File: config.mk
export PLATFORM = asap7
export DESIGN_NAME = codificador_num_flat
export DESIGN_NICKNAME = d
export VERILOG_FILES = /design/src/rtl/codificador_pkg.sv /design/src/rtl/codificador_num_if.sv /design/src/rtl/codificador_num_sincronizador.sv /design/src/rtl/codificador_num.sv /design/src/flat_wrapper.sv
export SDC_FILE = /design/constraint.sdc
export NUM_CORES = 1
export LEC_CHECK = 0
export ABC_AREA = 1
export BUFFER_PORTS_ARGS = -buffer_cell BUFx2_ASAP7_75t_R
export CAP_MARGIN = 20
export CORE_MARGIN = 2
export CORE_UTILIZATION = 50
export CORNER = TC
export CTS_BUF_LIST = BUFx4_ASAP7_75t_R BUFx8_ASAP7_75t_R BUFx16f_ASAP7_75t_R
export DETAILED_ROUTE_END_ITERATION = 6
export GPL_TIMING_DRIVEN = 0
export PLACE_DENSITY = 0.78
export REMOVE_ABC_BUFFERS = 1
export SLEW_MARGIN = 20
export SYNTH_ARGS = -nofsm -noshare
export SYNTH_HDL_FRONTEND = slang
export SYNTH_SLANG_ARGS = --single-unit
File: constraint.sdc
# times in ps, capacitances in fF
create_clock -name clk -period 453 [get_ports clk]
set_clock_uncertainty 10 [all_clocks]
set_input_delay 22.65 -clock clk [delete_from_list [all_inputs] [get_ports clk]]
set_output_delay 22.65 -clock clk [all_outputs]
set_load 2 [all_outputs]
File: src/rtl/codificador_pkg.sv
// -----------------------------------------------------------------------------
// codificador_pkg
// Shared definitions for the 7-segment read-back decoder (codificador_num):
//   - active-low segment patterns {a,b,c,d,e,f,g} for digits 0..7 and blank
//   - report record and FSM state encoding
//   - helper to size the stability counter
//   - combinational classifier {seg, dp} -> report
// -----------------------------------------------------------------------------
package codificador_pkg;

  // Active-low segment patterns, bit order {a,b,c,d,e,f,g}.
  localparam logic [6:0] SEG_0     = 7'b0000001;
  localparam logic [6:0] SEG_1     = 7'b1001111;
  localparam logic [6:0] SEG_2     = 7'b0010010;
  localparam logic [6:0] SEG_3     = 7'b0000110;
  localparam logic [6:0] SEG_4     = 7'b1001100;
  localparam logic [6:0] SEG_5     = 7'b0100100;
  localparam logic [6:0] SEG_6     = 7'b0100000;
  localparam logic [6:0] SEG_7     = 7'b0001111;
  localparam logic [6:0] SEG_BLANK = 7'b1111111;

  typedef enum logic {
    IDLE = 1'b0,
    PEND = 1'b1
  } state_t;

  // One report as presented to the consumer.
  typedef struct packed {
    logic [2:0] num;
    logic       blank;
    logic       erro;
  } report_t;

  // Counter must be able to hold the value STABLE_CYCLES itself.
  function automatic int cnt_width(input int stable_cycles);
    return $clog2(stable_cycles + 1);
  endfunction

  // Any lit decimal point or unknown pattern is an error; num stays 0
  // for blank and error so the consumer sees a clean code.
  function automatic report_t classify(input logic [6:0] seg, input logic dp);
    report_t r;
    r = '0;
    if (!dp) begin
      r.erro = 1'b1;
    end else begin
      case (seg)
        SEG_0:     r.num = 3'd0;
        SEG_1:     r.num = 3'd1;
        SEG_2:     r.num = 3'd2;
        SEG_3:     r.num = 3'd3;
        SEG_4:     r.num = 3'd4;
        SEG_5:     r.num = 3'd5;
        SEG_6:     r.num = 3'd6;
        SEG_7:     r.num = 3'd7;
        SEG_BLANK: r.blank = 1'b1;
        default:   r.erro = 1'b1;
      endcase
    end
    return r;
  endfunction

endpackage

File: src/rtl/codificador_num_if.sv
// -----------------------------------------------------------------------------
// codificador_num_if
// Report channel of codificador_num: recovered digit plus status flags,
// qualified by a valid/ready handshake, and the sticky overrun flag.
//   master (decoder) : drives num_out, blank_out, erro_out, out_valid, overrun
//   slave  (consumer): drives out_ready
// -----------------------------------------------------------------------------
interface codificador_num_if;
  logic [2:0] num_out;
  logic       blank_out;
  logic       erro_out;
  logic       out_valid;
  logic       out_ready;
  logic       overrun;

  modport master (
    output num_out, blank_out, erro_out, out_valid, overrun,
    input  out_ready
  );

  modport slave (
    input  num_out, blank_out, erro_out, out_valid, overrun,
    output out_ready
  );
endinterface

File: src/rtl/codificador_num_sincronizador.sv
// -----------------------------------------------------------------------------
// sincronizador
// STAGES-deep flop chain bringing an asynchronous WIDTH-bit bus into the clk
// domain. Resets to all ones, which on an active-low display is "all off".
//   clk, rst_n : clock, asynchronous active-low reset
//   d          : asynchronous input bus
//   q          : synchronized output (last stage)
// -----------------------------------------------------------------------------
module sincronizador #(
  parameter int STAGES = 2,
  parameter int WIDTH  = 8
) (
  input  logic             clk,
  input  logic             rst_n,
  input  logic [WIDTH-1:0] d,
  output logic [WIDTH-1:0] q
);

  logic [WIDTH-1:0] ff [STAGES];

  // NOTE: this array is a chain of discrete flops, not a RAM, so resetting
  // every element is cheap and keeps the chain from reporting stale data.
  always_ff @(posedge clk or negedge rst_n) begin
    if (!rst_n) begin
      for (int i = 0; i < STAGES; i++) ff[i] <= '1;
    end else begin
      ff[0] <= d;
      for (int i = 1; i < STAGES; i++) ff[i] <= ff[i-1];
    end
  end

  assign q = ff[STAGES-1];

endmodule

File: src/rtl/codificador_num.sv
// -----------------------------------------------------------------------------
// codificador_num
// Reads back an active-low 7-segment bus, filters glitches and recovers the
// displayed digit 0..7. Each new stable pattern is reported once on rpt.
//   clk, rst_n : clock, asynchronous active-low reset
//   seg_in     : {a,b,c,d,e,f,g}, active-low, asynchronous to clk
//   dp_in      : decimal point, active-low (expected off = 1)
//   rpt        : report channel (num/blank/erro, valid/ready, sticky overrun)
// Latency from the first edge sampling a new pattern to out_valid is
// SYNC_STAGES + STABLE_CYCLES edges.
// -----------------------------------------------------------------------------
module codificador_num
  import codificador_pkg::*;
#(
  parameter int STABLE_CYCLES = 4,
  parameter int SYNC_STAGES   = 2
) (
  input  logic               clk,
  input  logic               rst_n,
  input  logic [6:0]         seg_in,
  input  logic               dp_in,
  codificador_num_if.master  rpt
);

  localparam int                CNT_W   = cnt_width(STABLE_CYCLES);
  localparam logic [CNT_W-1:0]  CNT_MAX = CNT_W'(STABLE_CYCLES);

  logic [7:0]       samp;        // synchronized {seg, dp}
  logic [7:0]       prev_q;      // previous synchronized sample
  logic [CNT_W-1:0] cnt_q;
  logic [CNT_W-1:0] cnt_nxt;
  logic             same;
  logic             stable_hit;
  logic             new_ev;
  report_t          cls;
  report_t          last_q;      // last report loaded into the outputs
  logic             last_vld_q;  // cleared by reset: nothing reported yet
  state_t           state_q;

  sincronizador #(
    .STAGES (SYNC_STAGES),
    .WIDTH  (8)
  ) u_sync (
    .clk   (clk),
    .rst_n (rst_n),
    .d     ({seg_in, dp_in}),
    .q     (samp)
  );

  // NOTE: every signal driven here gets a default first, so no path can
  // leave one unassigned and infer a latch.
  always_comb begin
    same    = (samp == prev_q);
    cnt_nxt = cnt_q;
    if (!same)                cnt_nxt = CNT_W'(1);
    else if (cnt_q != CNT_MAX) cnt_nxt = cnt_q + CNT_W'(1);
    // Fires only on the cycle the count reaches the threshold, so a
    // saturated pattern does not keep re-triggering (and a dropped
    // pattern stays dropped).
    stable_hit = (cnt_nxt == CNT_MAX) && (!same || (cnt_q != CNT_MAX));
    cls        = classify(samp[7:1], samp[0]);
    // Compared on the decoded report, so two different error patterns in
    // a row are one event, not two.
    new_ev     = stable_hit && (!last_vld_q || (cls != last_q));
  end

  // NOTE: sequential state uses non-blocking assignments only, so every
  // right-hand side reads the pre-edge value regardless of statement order.
  always_ff @(posedge clk or negedge rst_n) begin
    if (!rst_n) begin
      prev_q <= 8'hFF;
      cnt_q  <= '0;
    end else begin
      prev_q <= samp;
      cnt_q  <= cnt_nxt;
    end
  end

  always_ff @(posedge clk or negedge rst_n) begin
    if (!rst_n) begin
      state_q       <= IDLE;
      rpt.num_out   <= '0;
      rpt.blank_out <= 1'b0;
      rpt.erro_out  <= 1'b0;
      rpt.out_valid <= 1'b0;
      rpt.overrun   <= 1'b0;
      last_q        <= '0;
      last_vld_q    <= 1'b0;
    end else begin
      case (state_q)
        IDLE: begin
          if (new_ev) begin
            rpt.num_out   <= cls.num;
            rpt.blank_out <= cls.blank;
            rpt.erro_out  <= cls.erro;
            rpt.out_valid <= 1'b1;
            last_q        <= cls;
            last_vld_q    <= 1'b1;
            state_q       <= PEND;
          end
        end
        PEND: begin
          if (rpt.out_ready) begin
            if (new_ev) begin
              // Consumer frees the slot on the same edge: hand over the
              // new report back-to-back instead of dropping it.
              rpt.num_out   <= cls.num;
              rpt.blank_out <= cls.blank;
              rpt.erro_out  <= cls.erro;
              last_q        <= cls;
            end else begin
              rpt.out_valid <= 1'b0;
              state_q       <= IDLE;
            end
          end else if (new_ev) begin
            rpt.overrun <= 1'b1;
          end
        end
        default: state_q <= IDLE;
      endcase
    end
  end

endmodule

File: src/flat_wrapper.sv
// flat-port wrapper written by rule: the top's interface ports become plain ports
module codificador_num_flat import codificador_pkg::*;
#(
  parameter int STABLE_CYCLES = 4,
  parameter int SYNC_STAGES   = 2
)
  (clk, rst_n, seg_in, dp_in, rpt_num_out, rpt_blank_out, rpt_erro_out, rpt_out_valid, rpt_overrun, rpt_out_ready);
  codificador_num_if rpt_i ();
  input  logic clk;
  input  logic rst_n;
  input  logic [6:0] seg_in;
  input  logic dp_in;
  output wire logic [$bits(rpt_i.num_out)-1:0] rpt_num_out;
  output wire logic [$bits(rpt_i.blank_out)-1:0] rpt_blank_out;
  output wire logic [$bits(rpt_i.erro_out)-1:0] rpt_erro_out;
  output wire logic [$bits(rpt_i.out_valid)-1:0] rpt_out_valid;
  output wire logic [$bits(rpt_i.overrun)-1:0] rpt_overrun;
  input wire logic [$bits(rpt_i.out_ready)-1:0] rpt_out_ready;
  assign rpt_num_out = rpt_i.num_out;
  assign rpt_blank_out = rpt_i.blank_out;
  assign rpt_erro_out = rpt_i.erro_out;
  assign rpt_out_valid = rpt_i.out_valid;
  assign rpt_overrun = rpt_i.overrun;
  assign rpt_i.out_ready = rpt_out_ready;
  codificador_num #(.STABLE_CYCLES(STABLE_CYCLES), .SYNC_STAGES(SYNC_STAGES)) u_core (.clk(clk), .rst_n(rst_n), .seg_in(seg_in), .dp_in(dp_in), .rpt(rpt_i));
endmodule
File: asap7_excerpts/config.mk
# From asap7/config.mk (excerpt)
# A value set with ?= is a default, which the design's own settings replace.
export DONT_USE_CELLS          = *x1p*_ASAP7* *xp*_ASAP7*
export DONT_USE_CELLS          += SDF* ICG*
export IO_PLACER_H             ?= M4
export IO_PLACER_V             ?= M5
export PLACE_DENSITY ?= 0.60
export MIN_ROUTING_LAYER       ?= M2
export MIN_CLK_ROUTING_LAYER   ?= M4
export MAX_ROUTING_LAYER       ?= M7
File: asap7_excerpts/tech.lef
# From asap7/lef/asap7_tech_1x_201209.lef (excerpt)
LAYER M2
  TYPE ROUTING ;
  DIRECTION HORIZONTAL ;
  WIDTH 0.018 ;
  PITCH 0.045 0.036 ;
END M2
LAYER M3
  TYPE ROUTING ;
  DIRECTION VERTICAL ;
  PITCH 0.036 ;
  WIDTH 0.018 ;
END M3
LAYER M4
  TYPE ROUTING ;
  DIRECTION HORIZONTAL ;
  PITCH 0.048 ;
  WIDTH 0.024 ;
END M4
LAYER M5
  TYPE ROUTING ;
  DIRECTION VERTICAL ;
  PITCH 0.048 ;
  WIDTH 0.024 ;
END M5
LAYER M6
  TYPE ROUTING ;
  DIRECTION HORIZONTAL ;
  PITCH 0.064 ;
  WIDTH 0.032 ;
END M6
LAYER M7
  TYPE ROUTING ;
  DIRECTION VERTICAL ;
  PITCH 0.064 ;
  WIDTH 0.032 ;
  TYPE ROUTING ;
  DIRECTION VERTICAL ;
END M7
# From asap7/lef/asap7sc7p5t_28_R_1x_220121a.lef (excerpt)
SITE asap7sc7p5t
  CLASS CORE ;
  SIZE 0.054 BY 0.270 ;
END asap7sc7p5t
File: asap7_excerpts/setRC.tcl
# From asap7/setRC.tcl (excerpt)
# Resistance in kohm and capacitance in fF, per um of wire. Final timing uses extracted values instead.
set_layer_rc -layer M2 -resistance 4.62311E-02 -capacitance 1.84542E-01
set_layer_rc -layer M3 -resistance 3.63251E-02 -capacitance 1.53955E-01
set_layer_rc -layer M4 -resistance 2.03083E-02 -capacitance 1.89434E-01
set_layer_rc -layer M5 -resistance 1.93005E-02 -capacitance 1.71593E-01
set_layer_rc -layer M6 -resistance 1.18619E-02 -capacitance 1.76146E-01
set_layer_rc -layer M7 -resistance 1.25311E-02 -capacitance 1.47030E-01
set_wire_rc -signal -resistance 3.23151E-02 -capacitance 1.73323E-01
set_wire_rc -clock -resistance 5.13971E-02 -capacitance 1.44549E-01
File: asap7_excerpts/cells.lib
/* An excerpt, not the whole library; the values are those that the flow read. Cells: for some kinds
   of gate, the type with the most instances after synthesis of the first run. It also covers part
   of the worst setup path after layout of the first run. Some of that path's arcs have their delay
   table, with only the index points near the path's slews and loads. Of an arc's conditions, only
   those that set its delay on the path are kept. Further tables are examples, with their first few
   index points only. All files have the units and conditions of the first. Other cells, attributes
   and tables are omitted. */
/* asap7/lib/NLDM/asap7sc7p5t_AO_RVT_TT_nldm_211120.lib.gz */
library (asap7sc7p5t_AO_RVT_TT_nldm_211120) {
  delay_model : table_lookup;
  capacitive_load_unit (1,ff);
  leakage_power_unit : "1pW";
  time_unit : "1ps";
  voltage_unit : "1V";
  nom_temperature : 25;
  nom_voltage : 0.7;
  operating_conditions (PVT_0P7V_25C) {
    process : 1;
    temperature : 25;
    voltage : 0.7;
  }
  lu_table_template (delay_template_7x7_x1) {
    variable_1 : input_net_transition;
    variable_2 : total_output_net_capacitance;
  }
  cell (AOI21x1_ASAP7_75t_R) {
    area : 0.11664;
    pin (Y) {
      direction : output;
      function : "(!A1 * !B) + (!A2 * !B)";
      timing () {
        related_pin : "A2";
        timing_sense : negative_unate;
        timing_type : combinational;
        cell_rise (delay_template_7x7_x1) {
          index_1 ("10, 20");
          index_2 ("11.52, 23.04");
          values ( \
            "53.5571, 98.0454", \
            "56.2696, 100.784" \
          );
        }
      }
    }
    pin (A1) {
      direction : input;
      capacitance : 1.11252;
    }
    pin (A2) {
      direction : input;
      capacitance : 0.963289;
    }
    pin (B) {
      direction : input;
      capacitance : 1.13437;
    }
  }
}
/* asap7/lib/NLDM/asap7sc7p5t_INVBUF_RVT_TT_nldm_220122.lib.gz */
library (asap7sc7p5t_INVBUF_RVT_TT_nldm_211120) {
  lu_table_template (delay_template_7x7_x1) {
    variable_1 : input_net_transition;
    variable_2 : total_output_net_capacitance;
  }
  cell (INVx1_ASAP7_75t_R) {
    area : 0.04374;
    leakage_power () {
      value : 51.1588;
    }
    pin (Y) {
      direction : output;
      function : "!A";
    }
    pin (A) {
      direction : input;
      capacitance : 0.619928;
    }
  }
  cell (INVx3_ASAP7_75t_R) {
    area : 0.0729;
    pin (Y) {
      direction : output;
      function : "!A";
      timing () {
        related_pin : "A";
        timing_sense : negative_unate;
        timing_type : combinational;
        cell_fall (delay_template_7x7_x1) {
          index_1 ("40, 80");
          index_2 ("5.76, 11.52, 23.04");
          values ( \
            "19.9901, 28.1584, 40.9919", \
            "26.7309, 38.0251, 54.6368" \
          );
        }
      }
    }
    pin (A) {
      direction : input;
      capacitance : 1.76686;
    }
  }
}
/* asap7/lib/NLDM/asap7sc7p5t_SEQ_RVT_TT_nldm_220123.lib */
library (asap7sc7p5t_SEQ_RVT_TT_nldm_220123) {
  power_lut_template (passive_power_template_7x1) {
    variable_1 : input_transition_time;
  }
  cell (DFFASRHQNx1_ASAP7_75t_R) {
    area : 0.37908;
    leakage_power () {
      value : 288.555;
    }
    pin (QN) {
      direction : output;
      function : "IQN";
    }
    pin (CLK) {
      direction : input;
      capacitance : 0.462899;
      internal_power () {
        when : "(!D * !RESETN * !SETN * !QN)";
        rise_power (passive_power_template_7x1) {
          index_1 ("5, 10, 20");
          values ( \
            "0.267014, 0.264108, 0.259228" \
          );
        }
      }
    }
    pin (D) {
      direction : input;
      capacitance : 0.561679;
    }
    pin (RESETN) {
      direction : input;
      capacitance : 0.73979;
    }
    pin (SETN) {
      direction : input;
      capacitance : 1.07945;
    }
    ff (IQN,IQNN) {
      clear : "!SETN";
      clocked_on : "CLK";
      next_state : "!D";
      preset : "!RESETN";
    }
  }
}
/* asap7/lib/NLDM/asap7sc7p5t_SIMPLE_RVT_TT_nldm_211120.lib.gz */
library (asap7sc7p5t_SIMPLE_RVT_TT_nldm_211120) {
  lu_table_template (delay_template_7x7_x1) {
    variable_1 : input_net_transition;
    variable_2 : total_output_net_capacitance;
  }
  cell (NAND2x1_ASAP7_75t_R) {
    area : 0.08748;
    leakage_power () {
      value : 91.2355;
    }
    pin (Y) {
      direction : output;
      function : "(!A) + (!B)";
      timing () {
        related_pin : "B";
        timing_sense : negative_unate;
        timing_type : combinational;
        cell_rise (delay_template_7x7_x1) {
          index_1 ("10, 20");
          index_2 ("0.72, 1.44");
          values ( \
            "10.162, 13.1686", \
            "13.3084, 16.7799" \
          );
        }
      }
    }
    pin (A) {
      direction : input;
      capacitance : 0.990183;
    }
    pin (B) {
      direction : input;
      capacitance : 0.990331;
    }
  }
  cell (NOR2x1_ASAP7_75t_R) {
    area : 0.08748;
    leakage_power () {
      value : 82.0628;
    }
    pin (Y) {
      direction : output;
      function : "(!A * !B)";
      timing () {
        related_pin : "B";
        timing_sense : negative_unate;
        timing_type : combinational;
        cell_fall (delay_template_7x7_x1) {
          index_1 ("10, 20, 40");
          index_2 ("0.72, 1.44");
          values ( \
            "9.06089, 11.5417", \
            "11.6821, 14.8341", \
            "15.2783, 19.5744" \
          );
        }
      }
    }
    pin (A) {
      direction : input;
      capacitance : 1.00136;
    }
    pin (B) {
      direction : input;
      capacitance : 1.01718;
    }
  }
  cell (XOR2x2_ASAP7_75t_R) {
    area : 0.16038;
    pin (Y) {
      direction : output;
      function : "(A * !B) + (!A * B)";
      timing () {
        related_pin : "A";
        timing_sense : negative_unate;
        timing_type : combinational;
        when : "B";
        cell_fall (delay_template_7x7_x1) {
          index_1 ("40, 80");
          index_2 ("1.44, 2.88, 5.76");
          values ( \
            "34.4458, 37.431, 42.6306", \
            "39.7311, 42.7322, 47.9061" \
          );
        }
      }
    }
    pin (A) {
      direction : input;
      capacitance : 0.920837;
    }
    pin (B) {
      direction : input;
      capacitance : 0.972031;
    }
  }
}
## The excerpt's cells in the synthesized netlist of the first run

Cells by type:

| cell | count | area of all instances (um^2) |
|---|---|---|
| DFFASRHQNx1 | 36 | 13.647 |
| INVx1 | 26 | 1.137 |
| NAND2x1 | 23 | 2.012 |
| NOR2x1 | 20 | 1.750 |
| XOR2x2 | 13 | 2.085 |
| AOI21x1 | 7 | 0.816 |
| INVx3 | 7 | 0.510 |
| types not in the excerpt (21) | 59 | 7.815 |
| all cells | 191 | 29.772 |

## Cell delays on the worst setup path of the routed design of the first run

Extracted parasitics: loads include the wires, and delays are computed at the effective capacitance, not at the whole load.

| launch | value |
|---|---|
| kind | register -> register |
| clock arrival at the launching flip-flop | 55.5 ps |

Arc by arc:

| cell | timing arc | edges | input wire delay (ps) | input slew (ps) | fanout | load capacitance (fF) | cell delay (ps) | arrival at the output (ps) |
|---|---|---|---|---|---|---|---|---|
| DFFASRHQNx1 | CLK to QN | rise to fall | 0.0 | 22.9 | 7 | 11.06 | 106.0 | 161.5 |
| NAND3x2 | C to Y | fall to rise | 1.1 | 94.3 | 2 | 2.94 | 44.8 | 207.3 |
| INVx3 | A to Y | rise to fall | 0.2 | 43.8 | 5 | 6.71 | 21.8 | 229.3 |
| NAND2x2 | A to Y | fall to rise | 0.4 | 26.1 | 1 | 2.10 | 18.8 | 248.5 |
| NAND2x2 | B to Y | rise to fall | 0.2 | 19.4 | 2 | 2.18 | 11.7 | 260.4 |
| OAI21x1 | A1 to Y | fall to rise | 0.1 | 13.7 | 3 | 3.95 | 25.5 | 286.0 |
| XOR2x2 | A to Y | rise to fall | 0.6 | 42.1 | 1 | 1.10 | 34.0 | 320.6 |
| NAND2x1 | B to Y | fall to rise | 0.1 | 10.9 | 1 | 1.18 | 12.4 | 333.1 |
| NOR2x1 | B to Y | rise to fall | 0.1 | 17.2 | 1 | 1.08 | 12.4 | 345.6 |
| AOI21x1 | A2 to Y | fall to rise | 0.1 | 15.6 | 8 | 12.32 | 57.1 | 402.8 |
| NOR2x2 | B to Y | rise to fall | 2.6 | 116.5 | 1 | 1.21 | 22.4 | 427.8 |
| AOI21x1 | B to Y | fall to rise | 0.1 | 24.5 | 1 | 0.90 | 16.7 | 444.5 |

| at the end point | value |
|---|---|
| arrival time | 444.7 ps |
| data required time | 480.1 ps |
| slack | 35.5 ps |

==> metrics.md, run 1 <==
| Metric | Value |
|---|---|
| Vert. Die Dim | 11.7 microns |
| Iter 0 DRT Violations | 17 |
| Maximum vdd ir drop | 0.00156 V |
| Starting Density | 53.6% |
| Syn-to-layout area delta | 19.8% |
| LEAKAGE | 0.0242 uW |
| Pins Over Slew Limit | 0 |
| Adder-cell area share of the yosys netlist | 0% |
| Std cell rows | 27 |
| Pre-CTS WS | 33.0 ps |
| Area of the multi-input gates | 13.2 sq um |
| Vias/cell | 5.32 |
| #FFs+latches synth | 36 |
| GP Congestion | 0.532 |
| Worst setup margin | 35.5 ps |
| Overflow after GRT | 0 |
| Xor/xnor cell area share of the yosys netlist | 7.59% |
| Max-cap violations | 0 |
| RSZ-0062 raised after global routing | false |
| Unique masters post-synth | 28 |
| Fmax | 2400 MHz |
| Fin crit share | 92.2% |
| Largest net degree at the start of global routing | 37 |
| Crit Path Max Fanout | 8 |
| Total power | 152 uW |
| Simple-Gate Fraction of Synth Area | 28.1% |
| Drt drc | 0 |
| Synth Instances | 191 |
| Hold path cells | 5 |
| Seq/Total Area, Yosys | 45.8% |
| Tightest Pin Transition | 196 ps |
| CTS-repair resized insts | 0 |
| H-tree depth | 2 |
| Setup TNS | 0 ps |
| Inserted Diodes | 0 |
| Seq. cell area | 13.6 sq um |
| Worst skew pair latency | 56 ps |
| Routed via count | 1,723 |
| Syn_area_per_cell | 0.156 sq um |
| Fin nets | 280 |
| FF-to-FF path depth | 11 |
| Share of cells above drive strength 1 | 34.1% |
| I/O Pins | 18 |
| Drt total wl | 415 microns |
| CP required | 480 ps |
| WS Path Type | reg -> reg |
| Die width | 11.7 microns |
| DR WL/cell | 1.28 microns |
| Number of detailed-route iterations in the first pass | 2 |
| First-pass GRT wire length | 723 microns |
| Crit end category | flop |
| YS warnings | 1 |
| Setup violators final | 0 |
| Fillers | 279 |
| Vias in the first global route | 1,708 |
| Port Buffers | 17 |
| Antenna Nets Post-Route | 0 |
| Fin Hold WS | 2.94 ps |
| Pwr dens | 4260 mW/mm^2 |
| CTS Buf Count | 5 |
| CTS tree | built |
| Tmin final | 418 ps |
| Synthesized area | 29.8 sq um |
| Clk buf depth | 2 |
| Status | finished, final reports clean |
| Clock Tree Root | BUFx4 |
| Hpwl dp | 317 microns |
| Largest family of logic cells by synthesized area | simple AND/OR/NAND/NOR gates |
| Complex-gate fraction of the synthesized area | 8.72% |
| Final non-filler cell total | 324 |
| Placed insts | 290 |
| Final hold viol count | 0 |
| Crit path launch type | flop |
| Tot GR Track Use | 4.04% |
| Core area | 55.5 sq um |
| Worst-path clk slew | 23 ps |
| Hold crit path type | in -> reg |
| Crit path DAT | 445 ps |
| Die area | 137 sq um |
| Reg2reg setup slack | 35 ps |
| CTS Sinks | 36 |
| Max-slew headroom at the worst pin | 38.8% |
==> cell type report <==
type | instances | share of cell area [%]
tie cells | 36 | 4.41
multi-input cells | 112 | 37.1
well taps | 54 | 4.41
flip-flops and latches | 36 | 38.3
clock inverters | 3 | 0.613
clock buffers | 5 | 1.43
repair buffers | 43 | 8.79
inverters | 35 | 5.03
==> what timing repair did <==
item | CTS | global route
endpoints found under the hold margin | 21 | 0
setup buffers | 0 | 0
hold buffers | 26 | 0
==> kinds of logic (layout without fill, tap and decap cells) <==
| logic type | Yosys count | after routing |
|---|---|---|
| other | 1 | 36 |
| DFF | 36 | 36 |
| AOI/OAI and AO/OA | 23 | 23 |
| and+or+nand+nor | 75 | 75 |
| buffers and inverters | 42 | 86 |
| xor gates and xnor gates | 14 | 14 |
==> cell usage after synthesis <==
cell / number / area, sq um
AND2x2: 3 / 0.262
AND2x4: 1 / 0.146
AND3x1: 1 / 0.0875
AND4x1: 1 / 0.102
AO21x1: 3 / 0.262
AOI21x1: 7 / 0.816
AOI22x1: 1 / 0.146
BUFx12f: 1 / 0.262
BUFx2: 1 / 0.0729
BUFx6f: 5 / 0.729
DFFASRHQNx1: 36 / 13.6
INVx1: 26 / 1.14
INVx2: 1 / 0.0583
INVx3: 7 / 0.510
INVx4: 1 / 0.0875
NAND2x1: 23 / 2.01
NAND2x2: 8 / 1.17
NAND3x1: 8 / 1.28
NAND3x2: 1 / 0.292
NOR2x1: 20 / 1.75
NOR2x2: 4 / 0.583
NOR3x1: 3 / 0.481
OA21x2: 2 / 0.204
OAI21x1: 10 / 1.17
OR4x1: 2 / 0.204
TIEHIx1: 1 / 0.0437
XOR2x1: 1 / 0.175
XOR2x2: 13 / 2.08
==> cells in the final DEF, fill, tap and decap left out, types with 3 or more instances in the layout <==
| cell type | instances |
|---|---|
| BUFx2 | 43 |
| DFFASRHQNx1 | 36 |
| TIEHIx1 | 36 |
| INVx1 | 26 |
| NAND2x1 | 23 |
| NOR2x1 | 20 |
| XOR2x2 | 13 |
| OAI21x1 | 10 |
| NAND2x2 | 8 |
| NAND3x1 | 8 |
| INVx3 | 7 |
| AOI21x1 | 7 |
| BUFx4 | 5 |
| NOR2x2 | 4 |
| INVx2 | 3 |
| AND2x2 | 3 |
| AO21x1 | 3 |
| NOR3x1 | 3 |
==> final timing paths <==
path,end,start
worst min register to register,u_core.u_sync.q[5],u_core.u_sync.ff[13]
min in group asynchronous,u_core.state_q,rst_n
worst min-delay path,u_core.rpt.out_valid,rpt_out_ready
worst max register to register,u_core.rpt.out_valid,u_core.u_sync.q[5]
worst max-delay path,u_core.rpt.out_valid,u_core.u_sync.q[5]
max in group asynchronous,u_core.prev_q[0],rst_n
==> metal layers <==
| layer | vias up | GRT usage [%] | wire, microns |
|---|---|---|---|
| M1 | 690 | - | - |
| M2 | 956 | 7.53 | 150 |
| M3 | 58 | 8.79 | 219 |
| M4 | 17 | 1.66 | 25 |
| M5 | 2 | 1.59 | 19 |
| M6 | 0 | 0 | 0 |
| M7 | - | 0 | 0 |
==> report_power, final <==
group	switching (uW)	internal (uW)	leakage, uW
sequential	5.03	70.5	0.00610
clock	32.5	22.5	0.000827
combinational	11.5	10.0	0.0173
==> worst max-delay path, cell delays in order, from the launching register on <==
cell	delay (ps)
DFFASRHQNx1	106
NAND3x2	45
INVx3	22
NAND2x2	19
NAND2x2	12
OAI21x1	26
XOR2x2	34
NAND2x1	12
NOR2x1	12
AOI21x1	57
NOR2x2	22
AOI21x1	17
==> registers in the layout, indices dropped and copies added (netlist names) <==
register	flops
u_core.prev_q	8
u_core.u_sync.ff	8
u_core.u_sync.q	8
u_core.last_q	5
u_core.cnt_q	3
u_core.last_vld_q	1
u_core.rpt.out_valid	1
u_core.rpt.overrun	1
u_core.state_q	1
==> metrics by stage <==
step,utilization (%),area (sq um)
floorplan,-,30.2
global placement,59.5,33.1
detailed placement,59.5,33.1
CTS,64.3,35.7
global route,64.3,35.7
finish,64.3,35.7
(Power assumes the default switching activity.)
==> inputs of run 2 (changes only) <==
ABC_AREA = 0   (was 1)
CTS_CLUSTER_SIZE = 8   (was not set)
PLACE_DENSITY = 0.79   (was 0.78)
==> metrics.md, run 2 <==
| Metric | Value |
|---|---|
| Fin crit share | 86.3% (was 92.2%) |
| Status | finished, final reports clean (unchanged) |
| Syn_area_per_cell | 0.170 sq um (was 0.156 sq um) |
| Worst-path clk slew | 20 ps (was 23 ps) |
| Inserted Diodes | 0 (unchanged) |
| Clk buf depth | 2 (unchanged) |
| Maximum vdd ir drop | 0.00144 V (was 0.00156 V) |
| Starting Density | 52.0% (was 53.6%) |
| DR WL/cell | 1.34 microns (was 1.28 microns) |
| Setup TNS | 0 ps (unchanged) |
| Number of detailed-route iterations in the first pass | 2 (unchanged) |
| Vert. Die Dim | 10.9 microns (was 11.7 microns) |
| CTS-repair resized insts | 0 (unchanged) |
| Fillers | 233 (was 279) |
| LEAKAGE | 0.0210 uW (was 0.0242 uW) |
| Most frequent cells in the layout | BUFx2, DFFASRHQNx1, TIEHIx1 (unchanged) |
| Antenna Nets Post-Route | 0 (unchanged) |
| Commonest non-fill, non-tap cell in the layout | BUFx2 (unchanged) |
| Die width | 10.9 microns (was 11.7 microns) |
| Largest net degree at the start of global routing | 37 (unchanged) |
| Post-synth top area share | 56.7% (was 45.8%) |
| Crit path DAT | 419 ps (was 445 ps) |
| CTS Sinks | 36 (unchanged) |
| H-tree depth | 2 (unchanged) |
| Wire length on M2 | 130 microns (was 150 microns) |
| Drt drc | 0 (unchanged) |
| Crit path launch type | flop (unchanged) |
| Main synth FF type | DFFASRHQNx1 (unchanged) |
| Die area | 120 sq um (was 137 sq um) |
| Crit end category | flop (unchanged) |
| Setup violators final | 0 (unchanged) |
| Share of cells above drive strength 1 | 36.3% (was 34.1%) |
| Routed via count | 1,427 (was 1,723) |
| Core area | 46.3 sq um (was 55.5 sq um) |
| Tot GR Track Use | 4.04% (about the same) |
| Unique masters post-synth | 28 (unchanged) |
| Drt total wl | 367 microns (was 415 microns) |
| WS Path Type | reg -> reg (unchanged) |
| Postcts setup bufs | 0 (unchanged) |
| CTS Buf Count | 5 (unchanged) |
| Tmin final | 391 ps (was 418 ps) |
| YS warnings | 1 (unchanged) |
| Final hold viol count | 0 (unchanged) |
| CTS tree | built (unchanged) |
| GP Congestion | 0.541 (was 0.532) |
| Routed M3 length | 197 microns (was 219 microns) |
| Most instantiated library cell after synthesis | DFFASRHQNx1 (unchanged) |
| Worst skew pair latency | 55 ps (was 56 ps) |
| Synth Instances | 142 (was 191) |
| Iter 0 DRT Violations | 18 (was 17) |
| Seq/Total Area, Yosys | 56.7% (was 45.8%) |
| #FFs+latches synth | 36 (unchanged) |
| Synth top area cells | DFFASRHQNx1, XNOR2x2, INVx1, NAND2x1, XNOR2x1 (was DFFASRHQNx1, XOR2x2, NAND2x1, NOR2x1, NAND3x1) |
| Pins Over Slew Limit | 0 (unchanged) |
| Std cell rows | 25 (was 27) |
| Fin nets | 233 (was 280) |
| First-pass GRT wire length | 638 microns (was 723 microns) |
| Tightest Pin Transition | 198 ps (was 196 ps) |
| Synth cell count leaders | DFFASRHQNx1, INVx1, XNOR2x2 (was DFFASRHQNx1, INVx1, NAND2x1) |
| Hpwl dp | 272 microns (was 317 microns) |
| Clock Tree Root | BUFx4 (unchanged) |
| Overflow after GRT | 0 (unchanged) |
| Ys async rst share | 100% (unchanged) |
| Syn-to-layout area delta | 26.6% (was 19.8%) |
| Crit Path Max Fanout | 9 (was 8) |
| Routed M4 length | 32 microns (was 25 microns) |
| RSZ-0062 raised after global routing | false (unchanged) |
| I/O Pins | 18 (unchanged) |
| Max-slew headroom at the worst pin | 38.2% (was 38.8%) |
| Total power | 156 uW (was 152 uW) |
| Pwr dens | 5100 mW/mm^2 (was 4260 mW/mm^2) |
| Hold crit path type | in -> async (was in -> reg) |
| Vias/cell | 5.23 (was 5.32) |
| Vias in the first global route | 1,434 (was 1,708) |
| Port Buffers | 17 (unchanged) |
| Synthesized area | 24.1 sq um (was 29.8 sq um) |
| Fmax | 2560 MHz (was 2400 MHz) |
| CP required | 481 ps (was 480 ps) |
| Post-synth top area cell | DFFASRHQNx1 (unchanged) |
| Max-cap violations | 0 (unchanged) |
## run 2: cell count changes after synthesis, moves of 4 or more
| cell | before | now |
|---|---|---|
| INVx3 | 7 | 0 |
| NAND2x2 | 8 | 2 |
| OAI21x1 | 10 | 3 |
| NAND3x1 | 8 | 1 |
| NOR2x2 | 4 | 0 |
| AO21x1 | 3 | 7 |
| XOR2x2 | 13 | 2 |
| OR3x1 | 0 | 5 |
| XNOR2x2 | 0 | 11 |
| NAND2x1 | 23 | 8 |
| XNOR2x1 | 0 | 4 |
| NOR2x1 | 20 | 3 |
| AND3x1 | 1 | 5 |
| AOI21x1 | 7 | 2 |
## run 2: what timing repair did
item	CTS	global route
endpoints found under the setup margin	0	0
endpoints found under the hold margin	23	0
hold buffers	26	0
## run 2: final cells by class
type / count / area (sq um) / area share, %
Tie cell: 36 / 1.57 / 5.17
Multi-Input combinational cell: 75 / 8.68 / 28.5
Clock buffer: 8 / 0.889 / 2.92
Sequential cell: 36 / 13.6 / 44.8
Inverter: 25 / 1.09 / 3.59
Tap cell: 50 / 1.46 / 4.78
Timing Repair Buffer: 43 / 3.13 / 10.3
## run 2: worst paths after layout
check | from | to | slack, ps | cells past startpoint
setup / recovery | u_core.u_sync.q[5] | u_core.last_q[2] | 62 | 8
hold / removal | rst_n | u_core.cnt_q[1] | 3 | 2
setup reg to reg | u_core.u_sync.q[5] | u_core.last_q[2] | 62 | 8
hold reg to reg | u_core.u_sync.ff[12] | u_core.u_sync.q[4] | 37 | 1
max in group asynchronous | rst_n | u_core.u_sync.q[0] | 334 | 2
min in group clk | rpt_out_ready | u_core.rpt.overrun | 8 | 4
## run 2: critical path, stage by stage (launching register included)
cell and delay (ps):
DFFASRHQNx1 97, XNOR2x1 35, OR5x1 55, AND3x1 21, AO31x2 24, XNOR2x1 20, OR4x2 62, NAND2x2 23
OA21x2 24
## run 2: layer usage
layer,track usage [%],share of wire (%),vias to the layer above
M1,-,-,568
M2,7.32,35,806
M3,8.88,54,43
M4,2.38,8.7,10
M5,0.950,1.9,0
M6,0,0,0
M7,0,0,-
## run 2: where the power goes
part / internal [uW] / leakage [uW] / switching, uW
clock network: 35.0 / 0.00107 / 28.3
logic: 8.88 / 0.0137 / 7.97
registers: 71.6 / 0.00621 / 3.81
total: 115 / 0.0210 / 40.0
## run 2: stage by stage
| step | hold slack [ps] | cells | area, sq um | setup slack [ps] | utilization, % |
|---|---|---|---|---|---|
| detailed placement | 18.2 | 239 | 27.7 | 64.3 | 59.8 |
| floorplan | -14.0 | 172 | 25.0 | 83.2 | - |
| finish | 3.26 | 273 | 30.5 | 62.1 | 65.8 |
| CTS | 7.04 | 273 | 30.5 | 61.5 | 65.8 |
| global route | 6.46 | 273 | 30.5 | 53.9 | 65.8 |
| global placement | 18.1 | 239 | 27.7 | 66.1 | 59.8 |
## run 2: cells by family after synthesis
kind of cell	share of synthesized area, %
flip-flops	56.7
AND/OR/NAND/NOR	15.4
buffers and inverters	7.09
AO/OA/AOI/OAI	9.02
other	0.182
XOR/XNOR	11.6
==> inputs of run 3 (changes only) <==
PLACE_DENSITY = 0.77   (was 0.79)
==> metrics.md, run 3 (synthesized netlist as in run 2, its figures left out) <==
| Metric | Value |
|---|---|
| Clk buf depth | 2 (unchanged) |
| Psw | 40.9 uW (was 40.0 uW) |
| Reg2reg setup slack | 60 ps (was 62 ps) |
| Fraction of power spent switching nets | 26.2% (was 25.7%) |
| Pins Over Slew Limit | 0 (unchanged) |
| Pwr dens | 5130 mW/mm^2 (was 5100 mW/mm^2) |
| Tot GR Track Use | 4.19% (was 4.04%) |
| Crit path launch type | flop (unchanged) |
| First-pass GRT wire length | 669 microns (was 638 microns) |
| Most frequent cells in the layout | BUFx2, DFFASRHQNx1, TIEHIx1 (unchanged) |
| LEAKAGE | 0.0210 uW (unchanged) |
| Fin crit share | 86.7% (was 86.3%) |
| Postcts setup bufs | 0 (unchanged) |
| Max-cap violations | 0 (unchanged) |
| Clock Power Share | 41.0% (was 40.7%) |
| H-tree depth | 2 (unchanged) |
| Crit path to | u_core.last_q[2] (unchanged) |
| CTS Buf Count | 5 (unchanged) |
| Maximum vdd ir drop | 0.00120 V (was 0.00144 V) |
| I/O Pins | 18 (unchanged) |
| Hold crit path type | in -> async (unchanged) |
| Starting Density | 52.0% (unchanged) |
| Syn-to-layout area delta | 26.6% (unchanged) |
| DR WL/cell | 1.40 microns (was 1.34 microns) |
| Placed insts | 239 (unchanged) |
| Hpwl dp | 270 microns (was 272 microns) |
| CTS tree | built (unchanged) |
| Core area | 46.3 sq um (unchanged) |
| WS Path Type | reg -> reg (unchanged) |
| Comb pwr share | 10.8% (about the same) |
| Final hold viol count | 0 (unchanged) |
| Die area | 120 sq um (unchanged) |
| Number of detailed-route iterations in the first pass | 3 (was 2) |
| Register share of total power | 48.2% (was 48.5%) |
| Setup TNS | 0 ps (unchanged) |
| Internal cell power | 115 uW (about the same) |
| Overflow after GRT | 0 (unchanged) |
| Crit Path Max Fanout | 9 (unchanged) |
| Fin nets | 233 (unchanged) |
| Tightest Pin Transition | 187 ps (was 198 ps) |
| Final non-filler cell total | 273 (unchanged) |
| Area of the multi-input gates | 8.68 sq um (unchanged) |
| Worst-path clk slew | 20 ps (about the same) |
| Std cell rows | 25 (unchanged) |
| Largest net degree at the start of global routing | 37 (unchanged) |
| Iter 0 DRT Violations | 40 (was 18) |
| Slowest CP cell | DFFASRHQNx1 (unchanged) |
| Drt drc | 0 (unchanged) |
| Drt total wl | 381 microns (was 367 microns) |
| Port Buffers | 17 (unchanged) |
| Inserted Diodes | 0 (unchanged) |
| Crit path cell chain | XNOR2x1 -> OR5x1 -> AND3x1 -> AO31x2 -> XNOR2x1 -> OR4x2 -> NAND2x2 -> OA21x2 (unchanged) |
| Max-slew headroom at the worst pin | 41.7% (was 38.2%) |
| Commonest non-fill, non-tap cell in the layout | BUFx2 (unchanged) |
| Vert. Die Dim | 10.9 microns (unchanged) |
| Worst skew pair latency | 54 ps (was 55 ps) |
| CTS Sinks | 36 (unchanged) |
| Worst path max stage delay | 97 ps (about the same) |
| Final core occ | 65.8% (unchanged) |
| Status | finished, final reports clean (unchanged) |
| RSZ-0062 raised after global routing | false (unchanged) |
| Tmin final | 393 ps (was 391 ps) |
| Critical Path Most Common Cell | XNOR2x1 (unchanged) |
| Antenna Nets Post-Route | 0 (unchanged) |
| Share of cells above drive strength 1 | 36.3% (unchanged) |
| Setup violators final | 0 (unchanged) |
| Vias in the first global route | 1,496 (was 1,434) |
| Vias/cell | 5.30 (was 5.23) |
| FF-to-FF path depth | 8 (unchanged) |
| Crit end category | flop (unchanged) |
| GP Congestion | 0.545 (was 0.541) |
| Crit path DAT | 421 ps (was 419 ps) |
| Fillers | 211 (was 233) |
| Clock Tree Root | BUFx4 (unchanged) |
| CP required | 481 ps (about the same) |
| Seq. cell area | 13.6 sq um (unchanged) |
| Fmax | 2550 MHz (was 2560 MHz) |
| Die width | 10.9 microns (unchanged) |
| Crit Reg-Reg Endpoint | u_core.last_q[2] (unchanged) |
| Worst reg2reg startpoint | u_core.u_sync.q[5] (unchanged) |
| CP startpoint | u_core.u_sync.q[5] (unchanged) |
| Routed via count | 1,448 (was 1,427) |
==> run 3: cell counts in the layout (fill, tap and decap cells not counted) <==
Identical to the previous run, type by type.
==> run 3: worst min-delay path by stage <==
stage / startpoint / to / depth (start not counted)
6_report: rst_n / u_core.cnt_q[2] / 2
5_1_grt: rst_n / u_core.cnt_q[2] / 2
4_1_cts: rst_n / u_core.cnt_q[2] / 2
3_5_place_dp: seg_in[6] / u_core.u_sync.ff[15] / 1
3_3_place_gp: seg_in[0] / u_core.u_sync.ff[9] / 1
2_1_floorplan: rst_n / u_core.prev_q[0] / 0
==> run 3: timing repair <==
item                      CTS  global route
resized for setup           0             0
hold endpoints to repair   23             0
hold buffers               26             0
==> run 3: metal layers <==
| layer | vias to the layer above | wire [microns] | track usage [%] |
|---|---|---|---|
| M1 | 567 | - | - |
| M3 | 59 | 211 | 9.36 |
| M5 | 0 | 7 | 0.916 |
| M4 | 14 | 38 | 2.34 |
| M6 | 0 | 0 | 0 |
| M2 | 808 | 123 | 7.61 |
| M7 | - | 0 | 0 |
==> run 3: power groups by stage <==
stage	Combinational, uW	Clock (uW)	Sequential (uW)
after detailed placement	12.9	0	77.3
after global routing	18.0	68.1	75.6
after CTS	16.6	64.7	75.4
after floorplan	8.74	0	76.8
final	16.9	64.2	75.3
after global placement	12.7	0	77.2
==> run 3: final cells by class <==
cell class / instances / area share [%]
Sequential cell: 36 / 44.8
Multi-Input combinational cell: 75 / 28.5
Tie cell: 36 / 5.17
Clock buffer: 8 / 2.92
Timing Repair Buffer: 43 / 10.3
Inverter: 25 / 3.59
Tap cell: 50 / 4.78
==> run 3: stage by stage <==
stage | setup WS (ps) | area [sq um] | power (uW) | hold WS, ps
after CTS | 60.7 | 30.5 | 157 | 6.33
after floorplan | 83.2 | 25.0 | 85.5 | -14.0
after global placement | 68.7 | 27.7 | 89.9 | 18.2
after detailed placement | 64.7 | 27.7 | 90.3 | 18.2
after global routing | 51.3 | 30.5 | 162 | 7.04
final | 60.2 | 30.5 | 156 | 4.19
==> run 3: critical path: cells and delay by family, from the launching register on <==
family	cells	cell delay (ps)
and+or+nand+nor	4	164
xor gates and xnor gates	2	56
DFF	1	97
AOI/OAI and AO/OA	2	49
